<file path="src/rtl/regfile_sb.sv">
// Parametrised integer register file with per-register busy scoreboard, flush and live busy count.
// Define REGFILE_BYPASS_EN to forward a same-cycle writeback onto matching read ports.
module regfile_sb #(
   parameter int unsigned  XLEN  = 32,
   parameter int unsigned  NREGS = 32,
   parameter int unsigned  NRD   = 2,
   localparam int unsigned AW    = $clog2(NREGS)
) (
   input  logic              clk_i,
   input  logic              reset_i,
   input  logic [NRD*AW-1:0] raddr_i,
   output logic [NRD*XLEN-1:0] rdata_o,
   output logic [NRD-1:0]    rbusy_o,
   input  logic              we_i,
   input  logic [AW-1:0]     waddr_i,
   input  logic [XLEN-1:0]   wdata_i,
   input  logic              issue_i,
   input  logic [AW-1:0]     issue_rd_i,
   input  logic              flush_i,
   output logic [AW:0]       busy_cnt_o,
   output logic              any_busy_o
);

   logic [XLEN-1:0]  regs_q [NREGS];
   logic [NREGS-1:0] busy_q, busy_d;
   logic [AW:0]      cnt_q, cnt_d;
   logic             any_q, any_d;
   logic             wr_en, iss_en;
   logic             cnt_inc, cnt_dec;

   // x0 is never written nor marked busy; flush squashes the issue
   assign wr_en  = we_i && (waddr_i != '0);
   assign iss_en = issue_i && (issue_rd_i != '0) && !flush_i;

   // A same-register issue+write leaves the bit set, so it never decrements
   assign cnt_inc = iss_en && !busy_q[issue_rd_i];
   assign cnt_dec = wr_en && busy_q[waddr_i] && !(iss_en && (issue_rd_i == waddr_i));

   always_comb begin
      busy_d = busy_q;
      cnt_d  = cnt_q;
      if (wr_en)  busy_d[waddr_i]    = 1'b0;
      if (iss_en) busy_d[issue_rd_i] = 1'b1;
      if (flush_i) begin
         busy_d = '0;
         cnt_d  = '0;
      end else begin
         cnt_d = cnt_q + (AW+1)'(cnt_inc) - (AW+1)'(cnt_dec);
      end
      any_d = (cnt_d != '0);
   end

   always_ff @(posedge clk_i or negedge reset_i) begin
      if (!reset_i) begin
         busy_q <= '0;
         cnt_q  <= '0;
         any_q  <= 1'b0;
      end else begin
         busy_q <= busy_d;
         cnt_q  <= cnt_d;
         any_q  <= any_d;
      end
   end

   always_ff @(posedge clk_i or negedge reset_i) begin
      if (!reset_i) begin
         for (int r = 0; r < int'(NREGS); r++) regs_q[r] <= '0;
      end else if (wr_en) begin
         regs_q[waddr_i] <= wdata_i;
      end
   end

   // Combinational read ports
   always_comb begin
      logic [AW-1:0] ra;
      ra      = '0;
      rdata_o = '0;
      rbusy_o = '0;
      for (int i = 0; i < int'(NRD); i++) begin
         ra = raddr_i[i*AW +: AW];
         rdata_o[i*XLEN +: XLEN] = regs_q[ra];
         rbusy_o[i]              = busy_q[ra];
`ifdef REGFILE_BYPASS_EN
         if (reset_i && wr_en && (waddr_i == ra)) begin
            rdata_o[i*XLEN +: XLEN] = wdata_i;
            rbusy_o[i]              = issue_i && (issue_rd_i == ra);
         end
`endif
      end
   end

   assign busy_cnt_o = cnt_q;
   assign any_busy_o = any_q;

endmodule

</file>
<file path="config.mk">
export PLATFORM = ihp-sg13g2
export DESIGN_NAME = regfile_sb
export DESIGN_NICKNAME = d
export VERILOG_FILES = /design/src/rtl/regfile_sb.sv
export SDC_FILE = /design/constraint.sdc
export NUM_CORES = 2
export LEC_CHECK = 0
export ABC_AREA = 1
export CORE_MARGIN = 35
export CORE_UTILIZATION = 55
export CTS_CLUSTER_SIZE = 7
export DETAILED_ROUTE_END_ITERATION = 8
export DONT_BUFFER_PORTS = 1
export GPL_TIMING_DRIVEN = 1
export PLACE_DENSITY_LB_ADDON = 0.08
export REMOVE_ABC_BUFFERS = 1
export SYNTH_ARGS = -nofsm -noshare
export SYNTH_HDL_FRONTEND = slang
export SYNTH_SLANG_ARGS = --single-unit
</file>
<file path="constraint.sdc">
create_clock -name clk_i -period 1.55 [get_ports clk_i]
set_input_delay 0.0775 -clock clk_i [delete_from_list [all_inputs] [get_ports clk_i]]
set_output_delay 0.0775 -clock clk_i [all_outputs]
set_load 0.1 [all_outputs]
</file>
# After elaboration in Yosys (flattened, before gate mapping)
# Index checks and enable logic that the tools add are counted.
[op_classes]
addsub = 2
order_cmp = 10
eq_ne = 1
muxes = 25
n_bitwise = 6
reduce_logical = 16
[ops]
columns = ["operator", "n"]
rows = [
  ["$bwmux 1024", 1],
  ["$bmux 32 s5", 2],
  ["$mux 32", 8],
  ["$demux 32 s5", 1],
  ["$and 32x32->32", 1],
  ["$not 32->32", 1],
  ["$or 32x32->32", 1],
  ["$lt 5x6->1 const B", 4],
  ["$bmux 1 s5", 4],
  ["$ge 6x6->1 const B", 3],
  ["$not 5->6", 3],
  ["$demux 1 s5", 2],
  ["$ge 5x1->1 const B", 2],
  ["$logic_and 1x1->1", 10],
  ["$reduce_bool 5->1", 2],
  ["$add 6x1->6", 1],
  ["$lt 6x1->1 const B", 1],
  ["$mux 1", 6],
  ["$mux 6", 1],
  ["$reduce_bool 6->1", 1],
  ["$sub 6x1->6", 1],
  ["$eq 5x5->1", 1],
  ["$logic_not 1->1", 3],
]
[word_totals]
ff_bits = 1063

# Depth between registers and ports, before layout
[depth]
ltp_word = 10
mapped_depth = 22
mapped_depth_nobuf = 21

# Worst setup path before layout
# Ideal clock, no wire load.
[synth_timing]
path_kind = "input -> output"
from = "in raddr_i[2]"
to = "out rdata_o[8]"
arrival_ns = 1.697
required_time_ns = 1.472
path_slack_ns = -0.224
path_stages = 10
path_cell_list = "buf_2 -> inv_1 -> nor2_1 -> buf_1 -> buf_2 -> buf_1 -> buf_1 -> a221oi_1 -> a22oi_1 -> o21ai_1"
[synth_between]
elab_chain_cells = 4
[synth_rtl]
columns = ["item", "line_no", "text"]
rows = [
  ["from (decl)", "11", "input logic [NRD*AW-1:0] raddr_i,"],
  ["$not 5->6 (not written as such)", "81", "rdata_o[i*XLEN +: XLEN] = regs_q[ra];"],
  ["$bmux 32 s5", "81", ""],
  ["$mux 32 (not written as such) (2 in a row)", "81", ""],
  ["to (decl)", "12", "output logic [NRD*XLEN-1:0] rdata_o,"],
]
# No other way between the ends. The select of a mux whose other input is x is not followed.

# Final worst setup path
[layout_timing]
from = "reg busy_q[22]"
to = "out rbusy_o[1]"
[layout_between]
elab_chain_cells = 2
[layout_rtl]
columns = ["item", "line_no", "text"]
rows = [
  ["from (decl)", "25", "logic [NREGS-1:0] busy_q, busy_d;"],
  ["from (signal assigned)", "59", "busy_q <= busy_d;"],
  ["$bmux 1 s5", "82", "rbusy_o[i] = busy_q[ra];"],
  ["$mux 1 (not written as such)", "82", ""],
  ["to (decl)", "13", "output logic [NRD-1:0] rbusy_o,"],
]
# No other way between the ends. The select of a mux whose other input is x is not followed.

==> summary.txt <==
RSZ-0062 raised after global routing -> true
Wire per inst -> 36.3 um
Routed Antenna Nets -> 0
Commonest cells in the netlist -> o21ai_1, nand2_1, dfrbpq_1, a21oi_1, buf_1
Fin nets -> 8575
Filler cell count -> 9128
Buffers on Ports -> 0
Max-fanout violation count -> 7
Final wirelength -> 309 mm
Initial Util -> 55.7%
Switch share -> 21.2%
CTS H-tree depth -> 5
Cell type with the largest total area after synthesis -> dfrbpq_1
Sequential share of power -> 52.9%
Mapped Avg Cell Area -> 13.9 sq um
Max-cap viol count -> 0
First-pass GRT wire length -> 443 mm
Clock sinks -> 1031
Max FO, Critical Path -> 4
Number of global-route vias before repair -> 57700
Netlist Area Pre-Place -> 0.107 sq mm
Clock slew at reported path FFs -> 30 ps
CP max stage cell -> a22oi_1
Die X-Extent -> 510 um
Io pins -> 130
IR drop worst, VDD -> 67500 uV
Crit path DAT -> 1660 ps
Combinational power share -> 12.9%
Via count -> 62000
Cell count after synthesis -> 7664
Max transition margin -> 78.6%
# Taps -> 0
Crit-path cells -> buf_1 -> a21o_1 -> a21oi_1 -> o21ai_1 -> nand3_1 -> a22oi_1 -> buf_4 -> buf_16
Critical Path RT -> 1470 ps
# setup viols final -> 35
Top cell type's share of synthesized area -> 47.4%
Initial DRT Pass Iterations -> 6
Worst slew pin tran -> 536 ps
Status -> complete, but fails checks
GPL Wtd Cong -> 0.496
Setup tns final -> -2480 ps
Die Y -> 510 um
Vias per cell -> 7.26
Sequential share of the synthesized area -> 47.4%
# rows -> 115
Largest stage delay, worst path -> 230 ps
TritonCTS clock tree -> done
Die Area -> 0.260 sq mm
Pleak -> 4.79 uW
Most Crowded Layer GR -> Metal2
Final hold viol count -> 131
Netlist cell types -> 35
Fmax -> 577 MHz
Pin count of the biggest net entering global routing -> 616
R2R depth -> 20
Switch Pwr -> 17900 uW
Initial antenna violation count -> 0
Metal4 Usage GRT -> 0.701%
Failing checks -> negative hold slack, max-fanout violations, negative setup slack
Tcrit/Tclk final -> 112%
Placed instance count -> 8195
Min cycle time layout -> 1730 ps
Dpl ws -> -983 ps
P_int -> 66500 uW
Most used DFF post-synth -> dfrbpq_1
Multi-input logic area -> 0.0473 sq mm
Max Transition Viols Final -> 0
HPWL Detailed -> 208 mm
DRC -> 0
Clock power frac -> 34.2%
Core area -> 0.191 sq mm
N_diodes -> 0
Num CTS Buffers -> 197
Count leader, synth -> o21ai_1
GRT Metal2 Usage -> 32.9%
Crit path kind -> flip-flop to output port
Non-Filler Instances -> 8529
Yosys warns -> 1
P&R area growth vs syn -> 23.6%
Root buf cell -> buf_16
Min-Delay Path Class -> input port to async pin
Synth area leaders -> dfrbpq_1, o21ai_1, nand2_1, a21oi_1, buf_1
Skew final -> 4.70 ps
Clk buf depth -> 4
Share of layout cells above drive strength 1 -> 14.0%
Storage element area -> 0.0505 sq mm
DR iter-0 viols -> 5121
Critical Path End Type -> output port
Power Dens Cells -> 640 mW/mm^2
Critical Path Start Type -> flip-flop
Synthesized flop and latch total -> 1031
Final worst slack -> -183 ps
Global Route Metal3 Usage -> 25.1%
Total grt overflow -> 0
Gr usage total -> 14.5%
Hold_ws -> -157 ps
Worst-Skew Late Latency -> 420 ps
==> stage by stage <==
step	area (sq um)	power (uW)	utilization, %
2_1_floorplan	100000	50700	-
3_3_place_gp	116000	54000	60.4
3_5_place_dp	116000	54300	60.4
4_1_cts	128000	83400	66.8
5_1_grt	132000	86700	68.9
6_report	132000	84400	68.9
==> placed cells by master, fill, tap and decap left out, types with 75 or more instances in the layout <==
master	netlist	routed
a21oi_1	979	856
a21oi_2	2	125
a221oi_1	188	188
a22oi_1	75	75
buf_1	747	705
buf_16	6	326
buf_2	32	194
buf_4	5	148
buf_8	8	242
dfrbpq_1	1031	1016
inv_1	631	615
nand2_1	1282	1253
nand3_1	320	320
nor2_1	156	126
o21ai_1	1868	1868
==> state kept, by name (all words and copies together) (netlist names) <==
signal / count
any_busy_o: 1
busy_q: 32
regs_q: 992
busy_cnt_o: 6
==> kinds of logic (layout without fill, tap and decap cells) <==
kind of cell	Yosys count	count (layout)	share of synthesized area (%)
compound gates	3174	3174	28.3
xor+xnor	9	9	0.123
buf+inv	1443	2308	9.19
flops	1031	1031	47.4
mux	4	4	0.0681
simple gates	2003	2003	14.9
==> worst paths after layout <==
path / from / endpoint / slack, ps
max: busy_q[22] / rbusy_o[1] / -180
max reg2reg: busy_q[18] / any_busy_o / -40
min in group clk_i: issue_rd_i[0] / busy_q[25] / 90
max in group asynchronous: reset_i / regs_q[734] / 240
min: reset_i / regs_q[632] / -160
min reg2reg: regs_q[711] / regs_q[711] / 280
==> routing by layer <==
metal | vias up | wire [um]
Metal4 | 101 | 24300
Metal1 | 28700 | -
Metal5 | - | 912
Metal3 | 3522 | 146000
Metal2 | 29700 | 138000
==> timing repair <==
action	4_1_cts	5_1_grt
resized for setup	196	419
setup buffers	26	40
pin swaps	101	175
endpoints found under the hold margin	387	6
hold buffers	44	4
endpoints found under the setup margin	98	96
gates cloned	0	6
==> cell type report <==
type	instances	area share (%)
inverters	645	2.78
repair buffers	1453	15.8
clock buffers	210	7.23
flip-flops and latches	1031	38.3
multi-input cells	5190	35.9
==> critical path: cells and delay by family (launching register included) <==
kind | cells | cell delay (ps)
buffers and inverters | 3 | 400
DFF | 1 | 210
and+or+nand+nor | 1 | 120
AOI/OAI and AO/OA | 4 | 490
==> power groups by stage <==
stage	Combinational, uW	Clock [uW]	Sequential, uW
final	10900	28900	44600
after global routing	12000	29800	44900
after CTS	10100	28800	44500
after detailed placement	9670	0	44700
after global placement	9380	0	44600
after floorplan	6620	0	44100
Power figures use the tool's default switching activity.
